`src/rtl/sram_ctrl_pkg.sv`:
```
// Shared types for the SRAM request controller: request/response records at the
// default macro widths and the controller state encoding.
package sram_ctrl_pkg;

  localparam int CTRL_DW = 128;
  localparam int CTRL_AW = 9;
  localparam int CTRL_IW = 4;
  localparam int CTRL_BW = CTRL_DW / 8;

  typedef struct packed {
    logic               wr;
    logic [CTRL_BW-1:0] be;
    logic [CTRL_AW-1:0] addr;
    logic [CTRL_DW-1:0] wdata;
    logic [CTRL_IW-1:0] id;
  } sram_req_t;

  typedef struct packed {
    logic [CTRL_DW-1:0] rdata;
    logic [CTRL_IW-1:0] id;
  } sram_rsp_t;

  typedef enum logic {
    ST_INIT = 1'b0,
    ST_RUN  = 1'b1
  } ctrl_state_e;

endpackage

```
`src/rtl/sram_rsp_fifo.sv`:
```
// Small synchronous FIFO for read responses; the head is read straight out of the
// storage registers so it holds steady while the consumer stalls.
module sram_rsp_fifo #(
  parameter int WIDTH = 8,
  parameter int DEPTH = 4
) (
  input  logic             clk,
  input  logic             rst_n,
  input  logic             push_i,
  input  logic [WIDTH-1:0] data_i,
  input  logic             pop_i,
  output logic             full_o,
  output logic             empty_o,
  output logic [WIDTH-1:0] head_o
);

  localparam int PW = (DEPTH > 1) ? $clog2(DEPTH) : 1;
  localparam int CW = $clog2(DEPTH + 1);

  logic [WIDTH-1:0] mem_q [DEPTH];
  logic [PW-1:0]    wr_ptr_q;
  logic [PW-1:0]    rd_ptr_q;
  logic [CW-1:0]    count_q;

  // Pointers wrap explicitly so non-power-of-two depths work.
  function automatic logic [PW-1:0] ptr_inc(input logic [PW-1:0] p);
    return (p == PW'(DEPTH - 1)) ? '0 : p + 1'b1;
  endfunction

  always_ff @(posedge clk) begin
    if (!rst_n) begin
      wr_ptr_q <= '0;
      rd_ptr_q <= '0;
      count_q  <= '0;
    end else begin
      if (push_i) wr_ptr_q <= ptr_inc(wr_ptr_q);
      if (pop_i)  rd_ptr_q <= ptr_inc(rd_ptr_q);
      count_q <= count_q + CW'(push_i) - CW'(pop_i);
    end
  end

  always_ff @(posedge clk) begin
    if (push_i) mem_q[wr_ptr_q] <= data_i;
  end

  assign head_o  = mem_q[rd_ptr_q];
  assign full_o  = (count_q == CW'(DEPTH));
  assign empty_o = (count_q == '0);

endmodule

```
`src/rtl/sram_req_ctrl.sv`:
```
// Initiator-side controller for a single-port byte-enabled SRAM: optional zero-fill
// after reset, then request issue with credit-limited, in-order read responses.
module sram_req_ctrl
  import sram_ctrl_pkg::*;
#(
  parameter int DATA_WIDTH = 128,
  parameter int ADDR_WIDTH = 9,
  parameter int ID_WIDTH   = 4,
  parameter int RSP_DEPTH  = 4,
  parameter int INIT_EN    = 1
) (
  input  logic                    clk,
  input  logic                    rst_n,
  input  logic                    req_valid,
  output logic                    req_ready,
  input  logic                    req_wr,
  input  logic [DATA_WIDTH/8-1:0] req_be,
  input  logic [ADDR_WIDTH-1:0]   req_addr,
  input  logic [DATA_WIDTH-1:0]   req_wdata,
  input  logic [ID_WIDTH-1:0]     req_id,
  output logic                    rsp_valid,
  input  logic                    rsp_ready,
  output logic [DATA_WIDTH-1:0]   rsp_rdata,
  output logic [ID_WIDTH-1:0]     rsp_id,
  output logic                    mem_en,
  output logic                    mem_wr,
  output logic [DATA_WIDTH/8-1:0] mem_be,
  output logic [ADDR_WIDTH-1:0]   mem_addr,
  output logic [DATA_WIDTH-1:0]   mem_wdata,
  input  logic [DATA_WIDTH-1:0]   mem_rdata,
  output logic                    init_done
);

  localparam int CW = $clog2(RSP_DEPTH + 1);
  localparam int FW = DATA_WIDTH + ID_WIDTH;

  ctrl_state_e           state_q, state_d;
  logic [ADDR_WIDTH-1:0] init_ptr_q, init_ptr_d;
  logic [CW-1:0]         cnt_q, cnt_d;
  logic                  s1_valid_q;
  logic [ID_WIDTH-1:0]   s1_id_q;

  logic          credit_ok;
  logic          accept;
  logic          rd_accept;
  logic          rsp_pop;
  logic          fifo_full;
  logic          fifo_empty;
  logic [FW-1:0] fifo_head;

  always_ff @(posedge clk) begin
    if (!rst_n) begin
      state_q    <= (INIT_EN != 0) ? ST_INIT : ST_RUN;
      init_ptr_q <= '0;
    end else begin
      state_q    <= state_d;
      init_ptr_q <= init_ptr_d;
    end
  end

  always_comb begin
    state_d    = state_q;
    init_ptr_d = init_ptr_q;
    if (state_q == ST_INIT) begin
      init_ptr_d = init_ptr_q + 1'b1;
      if (&init_ptr_q) state_d = ST_RUN;
    end
  end

  // Every valid-type output is gated by rst_n so nothing leaks onto the port during reset.
  always_comb begin
    req_ready = 1'b0;
    init_done = 1'b0;
    mem_en    = 1'b0;
    mem_wr    = 1'b0;
    mem_be    = '0;
    mem_addr  = req_addr;
    mem_wdata = req_wdata;
    if (rst_n) begin
      case (state_q)
        ST_INIT: begin
          mem_en    = 1'b1;
          mem_wr    = 1'b1;
          mem_be    = '1;
          mem_addr  = init_ptr_q;
          mem_wdata = '0;
        end
        ST_RUN: begin
          init_done = 1'b1;
          req_ready = credit_ok;
          mem_en    = req_valid && credit_ok;
          mem_wr    = req_wr;
          mem_be    = req_wr ? req_be : '1;
        end
        default: ;
      endcase
    end
  end

  assign credit_ok = (cnt_q < CW'(RSP_DEPTH));
  assign accept    = req_valid && req_ready;
  assign rd_accept = accept && !req_wr;
  assign rsp_pop   = rsp_valid && rsp_ready;

  always_comb begin
    cnt_d = cnt_q;
    case ({rd_accept, rsp_pop})
      2'b10:   cnt_d = cnt_q + 1'b1;
      2'b01:   cnt_d = cnt_q - 1'b1;
      default: cnt_d = cnt_q;
    endcase
  end

  // Stage s1 tracks the read whose data the SRAM presents on the following cycle.
  always_ff @(posedge clk) begin
    if (!rst_n) begin
      s1_valid_q <= 1'b0;
      s1_id_q    <= '0;
      cnt_q      <= '0;
    end else begin
      s1_valid_q <= rd_accept;
      s1_id_q    <= req_id;
      cnt_q      <= cnt_d;
    end
  end

  sram_rsp_fifo #(
    .WIDTH (FW),
    .DEPTH (RSP_DEPTH)
  ) u_rsp_fifo (
    .clk     (clk),
    .rst_n   (rst_n),
    .push_i  (s1_valid_q),
    .data_i  ({mem_rdata, s1_id_q}),
    .pop_i   (rsp_pop),
    .full_o  (fifo_full),
    .empty_o (fifo_empty),
    .head_o  (fifo_head)
  );

  assign rsp_valid = rst_n && !fifo_empty;
  assign rsp_rdata = fifo_head[FW-1:ID_WIDTH];
  assign rsp_id    = fifo_head[ID_WIDTH-1:0];

  // Credits bound buffered reads, so a push into a full FIFO means the credit logic is broken.
  a_no_overflow: assert property (@(posedge clk) disable iff (!rst_n)
    !(s1_valid_q && fifo_full && !rsp_pop));

endmodule

```
`config.mk`:
```
export PLATFORM = ihp-sg13g2
export DESIGN_NAME = sram_req_ctrl
export DESIGN_NICKNAME = d
export VERILOG_FILES = /design/src/rtl/sram_ctrl_pkg.sv /design/src/rtl/sram_rsp_fifo.sv /design/src/rtl/sram_req_ctrl.sv
export SDC_FILE = /design/constraint.sdc
export NUM_CORES = 1
export LEC_CHECK = 0
export BUFFER_PORTS_ARGS = -buffer_cell sg13g2_buf_2
export CORE_ASPECT_RATIO = 0.6
export CORE_MARGIN = 30
export CORE_UTILIZATION = 25
export CTS_BUF_LIST = sg13g2_buf_8
export CTS_CLUSTER_DIAMETER = 200
export DETAILED_ROUTE_END_ITERATION = 8
export PLACE_DENSITY = 0.54
export SLEW_MARGIN = 30
export SYNTH_ARGS = -nofsm -noshare
export SYNTH_HDL_FRONTEND = slang
export SYNTH_SLANG_ARGS = --single-unit
```
`constraint.sdc`:
```
create_clock -name clk -period 1 [get_ports clk]
set_input_delay 0.15 -clock clk [delete_from_list [all_inputs] [get_ports clk]]
set_output_delay 0.15 -clock clk [all_outputs]
set_load 0.01 [all_outputs]
```
Word-level counts from Yosys, hierarchy flattened
Memory sizes are Yosys's and may differ from the RTL's. A register that Yosys moved wholly into a read port is not among the register bits.
Index checks and enable logic that the tools add are counted.

cells by class
  $add $sub $neg = 7
  $lt $le $gt $ge = 1
  equal/unequal tests = 4
  mux-type cells = 24
  bitwise logic cells = 1
  reductions and logical operators = 10

operators by type and width
  operator                                           count
  2-to-1 mux 128 bit                                 2
  2-to-1 mux 16 bit                                  2
  case mux 16 bit (2 select lines)                   1
  2-to-1 mux 9 bit                                   2
  2-to-1 mux 1 bit                                   10
  adder 9 x 1 -> 9 bit (second input constant)       1
  AND reduction 9 bit                                1
  2-to-1 mux 2 bit                                   4
  == test 2 bit (second input constant)              3
  case mux 3 bit (2 select lines)                    1
  logical AND 1 bit                                  5
  adder 2 x 1 -> 2 bit (second input constant)       2
  case mux 1 bit (2 select lines)                    2
  adder 3 x 1 -> 3 bit                               1
  adder 3 x 1 -> 3 bit (second input constant)       1
  zero test 3 bit                                    1
  < comparator 3 bit (second input constant)         1
  subtractor 3 x 1 -> 3 bit                          1
  subtractor 3 x 1 -> 3 bit (second input constant)  1
  == test 2 x 1 -> 1 bit (second input constant)     1
  zero test 1 bit                                    2
  nonzero test 2 bit                                 1
  NOT 1 bit                                          1

storage, ports and cells
  bits in registers = 25
  bits in writable memories = 528
  logic and storage cells = 56
  memories = 1

memories
  memory            depth  bits a word  rd ports  clocked after Yosys merged registers in  write ports  RTL line             RTL
  u_rsp_fifo.mem_q  4      132          1         1                                        1            sram_rsp_fifo.sv:20  logic [WIDTH-1:0] mem_q [DEPTH];

Depth between registers and ports, before layout
Gate-level depths: netlist (run 1).

  depth in word-level cells = 7
  gate-level depth with buffers = 7
  gate-level depth less buffers = 4

By module
From an unflattened synthesis (run 1), not the netlist that was laid out.

unflattened totals
  cell total of the unflattened synthesis = 1612
  area, all modules = 46931.2 um^2

by module, submodules not included
  module         instances  cells each  area each (um^2)  seq. area each (um^2)
  sram_rsp_fifo  1          1329        43630.8           26307.0
  sram_req_ctrl  1          283         3300.4            881.8

Worst setup path before layout (run 1)
Ideal clock, no wire load.

  path type = flip-flop to flip-flop
  start point = reg u_rsp_fifo.count_q[1]
  end point = reg cnt_q[1]
  library setup time = 122 ps
  arrival = 945 ps
  required time = 878 ps
  slack = -67 ps
  stages on the path, launching flop included = 8
  path buffers = 3
  period minus slack after synthesis = 1067 ps
  cell sequence = dfrbpq_1 -> buf_8 -> or3_2 -> buf_8 -> and3_2 -> buf_8 -> mux2_1 -> mux2_1

on the way
  longest elaborated chain between the ends = 6
  elaborated cells on any way between the ends = 8
  those cells by class = eq/ne (2); mux (1); reduce/logical (5)

ends and longest elaborated chain
  element                                                                RTL line              RTL
  start: declaration                                                     sram_rsp_fifo.sv:23   logic [CW-1:0] count_q;
  start signal: assignment                                               sram_rsp_fifo.sv:38   count_q <= count_q + CW'(push_i) - CW'(pop_i);
  zero test 3 bit (*)                                                    sram_rsp_fifo.sv:48   assign empty_o = (count_q == '0);
  zero test 1 bit (*)                                                    sram_req_ctrl.sv:141  assign rsp_valid = rst_n && !fifo_empty;
  logical AND 1 bit (*)                                                  sram_req_ctrl.sv:141
  logical AND 1 bit (*)                                                  sram_req_ctrl.sv:103  assign rsp_pop = rsp_valid && rsp_ready;
  == test 2 x 1 -> 1 bit or == test 2 bit (tied branches)                sram_req_ctrl.sv:107  case ({rd_accept, rsp_pop})
  case mux 3 bit (2 select lines) or nonzero test 2 bit (tied branches)  n/a
  end signal: assignment                                                 sram_req_ctrl.sv:123  cnt_q <= cnt_d;
  end: declaration                                                       sram_req_ctrl.sv:39   logic [CW-1:0] cnt_q, cnt_d;

Mark *: on every way between the ends. The rest lies on a longest branch, timed or not.
A chain may end at the register's enable or synchronous reset.

==> results of run 1 <==
[how the worst max path moves through the flow]
| stage | cells after the start | endpoint | startpoint |
|---|---|---|---|
| floorplan | 7 | cnt_q[1] | u_rsp_fifo.count_q[0] |
| global placement | 5 | rsp_rdata[74] | register |
| detailed placement | 7 | u_rsp_fifo.mem_q[1][110] | u_rsp_fifo.wr_ptr_q[0] |
| CTS | 5 | rsp_rdata[73] | register |
| global route | 5 | rsp_rdata[103] | register |
| finish | 6 | rsp_rdata[106] | register |
[what timing repair did]
item,4_1_cts,5_1_grt
pin swaps,129,14
endpoints found under the hold margin,517,1
endpoints found under the setup margin,764,798
resized for setup,208,186
setup buffers,34,37
[state kept, by name, summed over array words and instances (netlist names), named ones only]
name                 count
u_rsp_fifo.mem_q       528
init_ptr_q               9
s1_id_q                  4
cnt_q                    3
u_rsp_fifo.count_q       3
u_rsp_fifo.rd_ptr_q      2
u_rsp_fifo.wr_ptr_q      2
s1_valid_q               1
state_q                  1
[cell families (layout without fill, tap and decap cells)]
family / after synthesis / count (layout) / synth area share, %
xor+xnor: 14 / 14 / 0.4385
compound gates: 32 / 32 / 0.6498
other cells: 1 / 556 / 0.01566
simple gates: 197 / 197 / 3.852
mux: 671 / 671 / 31.95
flops: 555 / 555 / 58.67
buf+inv: 161 / 1161 / 4.424
[power groups by stage]
| stage | sequential (mW) | combinational [mW] | clock [mW] |
|---|---|---|---|
| global placement | 30.7 | 1.70 | 0 |
| detailed placement | 30.7 | 1.71 | 0 |
| floorplan | 30.6 | 0.786 | 0 |
| finish | 30.4 | 2.45 | 13.1 |
| CTS | 30.4 | 2.37 | 13.5 |
| global route | 30.4 | 2.66 | 14.3 |
[layout by cell type, fill, tap and decap left out, types with 6 or more instances in the layout]
cell type / n
buf_2: 573
tiehi: 555
dfrbpq_1: 550
mux2_1: 539
buf_8: 217
buf_16: 136
dlygate4sd3_1: 135
mux4_1: 132
and2_1: 122
buf_1: 63
o21ai_1: 23
inv_1: 22
nor2_1: 18
and2_2: 14
buf_4: 12
xnor2_1: 9
nor3_2: 6
nand3_1: 6
[layer usage]
metal   vias up  track usage, %
Metal4        4         0.09901
Metal2     7678           12.99
Metal1     9059               -
Metal3       54           11.57
Metal5        -         0.03049
[worst max-delay path, delay by kind of cell, from the launching register on]
family,cells,cell delay [ns]
mux,1,0.24
flops,1,0.22
buf+inv,5,0.43
[final cells by class]
| cell class | instances | area [um2] | share of cell area [%] |
|---|---|---|---|
| sequential | 555 | 27200 | 40.05 |
| inverter | 24 | 137.9 | 0.2031 |
| clock buffer | 97 | 2288 | 3.369 |
| clock inverter | 1 | 10.89 | 0.01603 |
| multi-input combinational | 914 | 17200 | 25.34 |
| tie | 555 | 4028 | 5.932 |
| timing repair buffer | 1039 | 17030 | 25.08 |
| antenna | 1 | 5.443 | 0.008016 |
[stage by stage]
| stage | util [%] | power, mW |
|---|---|---|
| after floorplan | - | 31.37 |
| after global placement | 31.45 | 32.38 |
| after detailed placement | 31.46 | 32.38 |
| after CTS | 35.41 | 46.23 |
| after global routing | 36.76 | 47.40 |
| final | 36.76 | 45.95 |
==> out/results.tsv, run 1 <==
metric	value	unit
drive_gt1_share	30.77	%
grt_pass1_wl	164900	um
final_area	67910	um2
hp-start	req_valid	
drv_fanout	1	
hpwl	93230	um
fin_crit	1.454	ns
grt_setup_unrepaired	yes	
fin_crit_sh	145.4	%
cts_sinks	555	
portBuffers	579	
final_nets	3466	
clockBufferDepth	3	
cpPeakStageDelay	0.24	ns
fmax	687.7	MHz
gp_congestion	0.6097	
grt_pass1_vias	19570	
cts.htree.levels	4	
power_frac_seq	66.1	%
crit_path_end_kind	output pin	
violations	fanout limit, setup timing	
hold_depth	4	
synth_top_cell_by_area	dfrbpq_1	
r2r-end	u_rsp_fifo.mem_q[3][25]	
cts_buffers	87	
syn_area	46350	um2
finClkSkew	0.01405	ns
final_cells	3186	
leakagePower	7953	nW
grt_max_degree	17	
dpl-instance-area	58110	um2
min_to	s1_valid_q	
wl_metal3	58920	um
synth_top_area_share	58.67	%
reg2reg_depth	8	
drt_pass1_iterations	4	
synth-main-ff-cell	dfrbpq_1	
cp_max_fo	8	
synth.most_common_cell	dfrbpq_1	
die_w	615.9	um
vias	16800	
syn_to_final_growth	46.52	%
avgSynthCellArea	28.42	um2
rrSetupSlack	-0.08	ns
fin_setup_tns	-109.29	ns
maxSlewHeadroom	89.56	%
path_clk_slew	0.04	ns
worst_slew_pin_slew	0.2618	ns
crit_type	reg2out	
yosys_warnings	1	
arrival	1.30	ns
cp_slowest_cell	mux4_1	
cts_tree	built	
status	complete, but fails checks	
crit_chain	buf_16, buf_2, buf_8, buf_16, mux4_1, buf_2	
synth-seq-cells	555	
clock-root-buffer	buf_8	
r2r-start	s1_valid_q	
hp-class	in2reg	
synth_seq_area_share	58.67	%
fin_hold_ws	0.01916	ns
max-vdd-ir-drop	10.68	mV
yosys-top-cells-count	dfrbpq_1 (555), mux2_1 (539), and2_1 (136), mux4_1 (132), buf_2 (45)	
cp.required	0.85	ns
synth_cells	1631	
comb_power_share	5.3	%
switchingPower	7.196	mW
antenna_found_initial	1	
die_area	242300	um2
place_ws	-0.3516	ns
slew_violations	0	
finalWirelength	117000	um
wl_metal4	723	um
hold_violations	0	
clkLatencyLatePin	0.40	ns
p_per_area	676.7	nW/um2
post_drt_wl_per_cell	36.71	um
start_util	25.09	%
internal_power	38.75	mW
ys_top_cells_by_area	dfrbpq_1 (59%), mux2_1 (21%), mux4_1 (11%)	
setup_violations	565	
drt-vias-per-instance	5.272	
cts_hold_buffers	135	
die_h	393.5	um
yosys.cell_types.count	34	
drc	0	
grt_overflow	0	
num_tap_cells	0	
p_clk_share	28.6	%
grt_use_total	6.154	%
io_pins	580	
drtAntennaViolNets	0	
wl_metal2	57170	um
p_sw_share	15.66	%
worst_slack	-0.4540	ns
start_kind	register	
row_count	88	
nFillCells	11050	
core	184700	um2
top_layer	Metal5	
drtIter0Drc	487	
cap_violations	0	
place_inst	2890	
Note: power is estimated with default switching activity, not from simulation.
==> run 2, diff against run 1 <==
--- a/config.mk
+++ b/config.mk
@@ -6,13 +6,15 @@
 export NUM_CORES = 1
 export LEC_CHECK = 0
 export BUFFER_PORTS_ARGS = -buffer_cell sg13g2_buf_2
+export CELL_PAD_IN_SITES_DETAIL_PLACEMENT = 1
+export CELL_PAD_IN_SITES_GLOBAL_PLACEMENT = 2
 export CORE_ASPECT_RATIO = 0.6
 export CORE_MARGIN = 30
 export CORE_UTILIZATION = 25
 export CTS_BUF_LIST = sg13g2_buf_8
 export CTS_CLUSTER_DIAMETER = 200
 export DETAILED_ROUTE_END_ITERATION = 8
-export PLACE_DENSITY = 0.54
+export PLACE_DENSITY = 0.66
 export SLEW_MARGIN = 30
 export SYNTH_ARGS = -nofsm -noshare
 export SYNTH_HDL_FRONTEND = slang
==> out/results.tsv, run 2 (synthesis gave the netlist of run 1 again) <==
metric	value	unit
status	complete, but fails checks	
violations	fanout limit, setup timing	
final_area	68810	um2
clockBufferDepth	3	
cap_violations	0	
fin_crit_sh	145.4	%
final_cells	3222	
drtIter0Drc	577	
drt-vias-per-instance	5.391	
cp_max_fo	7	
start_util	25.09	%
hpwl	99160	um
cts_tree	built	
fin_setup_tns	-119.87	ns
arrival	1.30	ns
drive_gt1_share	30.73	%
drtAntennaViolNets	0	
fmax	687.5	MHz
place_ws	-0.4339	ns
core	184700	um2
row_count	88	
crit_path_end_kind	output pin	
grt_pass1_wl	178600	um
gp_congestion	0.5711	
die_area	242300	um2
dpl-instance-area	58090	um2
final_nets	3503	
grt_use_total	6.605	%
leakagePower	7665	nW
drc	0	
drt_pass1_iterations	4	
clkLatencyLatePin	0.41	ns
portBuffers	579	
cts.htree.levels	4	
grt_overflow	0	
syn_to_final_growth	48.48	%
hold_violations	0	
worst_slack	-0.4544	ns
grt_max_degree	17	
fin_hold_ws	0.08168	ns
io_pins	580	
nFillCells	11880	
die_w	615.9	um
largest_register	u_rsp_fifo.mem_q	
final_common_cell	buf_2	
slew_violations	0	
die_h	393.5	um
setup_violations	656	
start_kind	register	
final_cell_mix	buf_2 (558), tiehi (555), dfrbpq_1 (548)	
maxSlewHeadroom	89.18	%
antenna_found_initial	0	
cts_buffers	87	
reg_top3	u_rsp_fifo.mem_q (528), init_ptr_q (9), s1_id_q (4)	
antenna_cells	0	
largest_reg_flops	528	
cp.required	0.85	ns
worst_slew_pin_slew	0.2714	ns
finClkSkew	0.02014	ns
place_inst	2899	
crit_type	reg2out	
p_per_area	668.6	nW/um2
num_tap_cells	0	
vias	17370	
fin_crit	1.454	ns
hp-class	in2reg	
cts_sinks	555	
max-vdd-ir-drop	14.05	mV
drv_fanout	1	
grt_setup_unrepaired	yes	
clock-root-buffer	buf_8	
post_drt_wl_per_cell	38.81	um
finalWirelength	125100	um
path_clk_slew	0.03	ns
grt_pass1_vias	20680	
-- run 2: cell types whose count changed in the layout (fill, tap and decap cells not counted), moves of 3 or more --
cell    change
and2_2      -3
buf_4      +14
buf_16     +18
and2_1      +3
buf_2      -15
buf_1      +27
buf_8       -6
-- run 2: through the flow --
step	utilization [%]	total power, mW
3_5_place_dp	31.44	32.42
4_1_cts	36.68	46.28
5_1_grt	37.25	47.47
3_3_place_gp	31.43	32.35
2_1_floorplan	-	31.37
6_report	37.25	46.01
-- run 2: metal layers --
metal   up-vias  routed length (um)  global-route usage (%)
Metal5        -                 268                 0.05267
Metal4        6                 558                 0.06146
Metal3       60               57420                   11.33
Metal2     8187               66810                   15.33
Metal1     9118                   -                       -
-- run 2: worst paths after layout --
path / endpoint / from / cells after the start / slack (ns)
worst max-delay path: rsp_rdata[122] / register / 5 / -0.45
worst max register to register: u_rsp_fifo.mem_q[0][123] / s1_valid_q / 9 / -0.14
worst min register to register: u_rsp_fifo.mem_q[0][21] / u_rsp_fifo.mem_q[0][21] / 1 / 0.32
worst min-delay path: s1_valid_q / req_valid / 4 / 0.08
-- run 2: area by class of cell --
cell class                 count  area [um2]  share of cell area [%]
clock inverter                 1       10.89                 0.01582
inverter                      24       137.9                  0.2004
tie                          555        4028                   5.854
clock buffer                  97        2288                   3.325
timing repair buffer        1076       17960                   26.09
sequential                   555       27200                   39.53
multi-input combinational    914       17190                   24.98
-- run 2: critical path: stages, from the launching register on --
cell and delay [ns]:
dfrbpq_2 0.20, buf_8 0.11, buf_16 0.10, buf_8 0.09, mux4_1 0.28, buf_2 0.11
-- run 2: repair_timing --
action | CTS | global route
cloned | 0 | 0
endpoints found under the hold margin | 518 | 0
hold buffers | 134 | 0
pin swaps | 124 | 16
setup buffers | 69 | 36
resized for setup | 361 | 97
endpoints found under the setup margin | 791 | 774
-- run 2: where the power goes --
group	internal (mW)	total, mW	switching [mW]
clock	7.14	13.2	6.00
sequential	30.2	30.4	0.191
combinational	1.41	2.48	1.07
==> run 3, diff against run 2 <==
--- a/config.mk
+++ b/config.mk
@@ -15,6 +15,7 @@
 export CTS_CLUSTER_DIAMETER = 200
 export DETAILED_ROUTE_END_ITERATION = 8
 export PLACE_DENSITY = 0.66
+export RECOVER_POWER = 100
 export SLEW_MARGIN = 30
 export SYNTH_ARGS = -nofsm -noshare
 export SYNTH_HDL_FRONTEND = slang
==> out/results.tsv, run 3 (synthesis gave the netlist of run 1 again) <==
metric	value	unit
final_common_cell	buf_2	
critical-path-top-delay-family	buffers and inverters	
cts_tree	built	
max-vdd-ir-drop	14.05	mV
path_clk_slew	0.03	ns
wl_metal3	57410	um
cp_num_buf_inv	4	
fmax	687.7	MHz
grt_overflow	0	
drtAntennaViolNets	0	
grt_max_degree	17	
critPathMostFrequentCell	buf_8	
arrival	1.30	ns
reg2reg_depth	9	
die_area	242300	um2
hold_violations	0	
antenna_found_initial	0	
crit_chain	buf_8, buf_16, buf_8, mux4_1, buf_2	
rrSetupSlack	-0.17	ns
final_cell_mix	buf_2 (556), tiehi (555), dfrbpq_1 (550)	
syn_to_final_growth	48.44	%
grt_pass1_wl	178600	um
cp.required	0.85	ns
setup_violations	801	
num_tap_cells	0	
finalWirelength	125100	um
fin_setup_tns	-133.21	ns
hp-class	in2reg	
drive_gt1_share	30.54	%
clock-root-buffer	buf_8	
reg_top3	u_rsp_fifo.mem_q (528), init_ptr_q (9), s1_id_q (4)	
crit_end	rsp_rdata[122]	
cap_violations	0	
place_ws	-0.4339	ns
cts_buffers	87	
drt_pass1_iterations	6	
status	complete, but fails checks	
grt_setup_unrepaired	yes	
core	184700	um2
maxSlewHeadroom	89.20	%
grt_use_total	6.605	%
clockBufferDepth	3	
slew_violations	0	
vias	17380	
drc	0	
hpwl	99160	um
cts_sinks	555	
largest_reg_flops	528	
io_pins	580	
wl_metal2	66820	um
wl_metal4	581	um
clkLatencyLatePin	0.41	ns
finClkSkew	0.02011	ns
drv_fanout	1	
crit_type	reg2out	
dpl-instance-area	58090	um2
portBuffers	579	
cpPeakStageDelay	0.28	ns
p_per_area	668.6	nW/um2
row_count	88	
gp_congestion	0.5711	
post_drt_wl_per_cell	38.82	um
grt_pass1_vias	20680	
fin_hold_ws	0.08127	ns
crit_path_end_kind	output pin	
worst_slack	-0.4542	ns
start_util	25.09	%
final_nets	3503	
cp_slowest_cell	mux4_1	
r2r-end	u_rsp_fifo.mem_q[0][123]	
worst_slew_pin_slew	0.2708	ns
final_area	68790	um2
largest_register	u_rsp_fifo.mem_q	
total_power	45.99	mW
die_h	393.5	um
cp_max_fo	7	
fin_crit	1.454	ns
cts.htree.levels	4	
fin_crit_sh	145.4	%
violations	fanout limit, setup timing	
start_kind	register	
drtIter0Drc	572	
antenna_cells	0	
drt-vias-per-instance	5.395	
crit_cells	5	
leakagePower	7664	nW
r2r-start	s1_valid_q	
die_w	615.9	um
run 3: changes by cell type in the layout (fill, tap and decap cells not counted):
cell      previous run  this run
buf_1               90        93
buf_2              558       556
nor2b_2              3         2
nor2b_1              2         3
dfrbpq_2             7         5
dfrbpq_1           548       550
buf_4               26        25
run 3: how the worst min path moves through the flow:
stage                                   from                       end  slack (ns)  cells after the start
finish                             req_valid                s1_valid_q        0.08                      4
global route                       req_valid                s1_valid_q        0.03                      4
CTS                                req_valid                s1_valid_q       0.001                      4
detailed placement  u_rsp_fifo.mem_q[1][129]  u_rsp_fifo.mem_q[1][129]        0.31                      1
global placement     u_rsp_fifo.mem_q[1][76]   u_rsp_fifo.mem_q[1][76]        0.31                      1
floorplan                          req_id[0]                s1_id_q[0]        0.24                      1
run 3: report_power, final:
part / internal (mW) / switching [mW]
clock: 7.14 / 5.99
combinational: 1.41 / 1.07
sequential: 30.2 / 0.191
total: 38.7 / 7.25
run 3: what timing repair did:
item | 4_1_cts | 5_1_grt
hold endpoints to repair | 518 | 0
hold buffers | 134 | 0
setup buffers | 69 | 36
setup endpoints to repair | 791 | 774
gates resized for setup | 361 | 97
pin swaps | 124 | 16
run 3: layout make-up:
| cell class | instances | area [um2] |
|---|---|---|
| clock inverters | 1 | 10.89 |
| fillers | 11880 | 115900 |
| repair buffers | 1076 | 17940 |
| flip-flops and latches | 555 | 27200 |
| multi-input cells | 914 | 17190 |
| inverters | 24 | 137.9 |
| clock buffers | 97 | 2288 |
| tie cells | 555 | 4028 |
run 3: worst register-to-register path: stages, from the launching register on:
cell and delay (ns):
dfrbpq_1 0.21, buf_8 0.09, inv_4 0.02, nor3_2 0.12
buf_2 0.13, buf_16 0.09, buf_8 0.08, buf_16 0.07
buf_8 0.08, mux2_1 0.15
run 3: per-layer routing:
layer   share of wire (%)  vias up  global-route usage (%)
Metal5               0.21        -                 0.05267
Metal4               0.46        6                 0.06146
Metal3                 46       59                   11.33
Metal2                 53     8196                   15.33
Metal1                  -     9121                       -
run 3: per-stage QoR:
| stage | std cells | util (%) |
|---|---|---|
| floorplan | 2185 | - |
| global placement | 2895 | 31.43 |
| detailed placement | 2899 | 31.44 |
| CTS | 3196 | 36.68 |
| global route | 3222 | 37.24 |
| finish | 3222 | 37.24 |
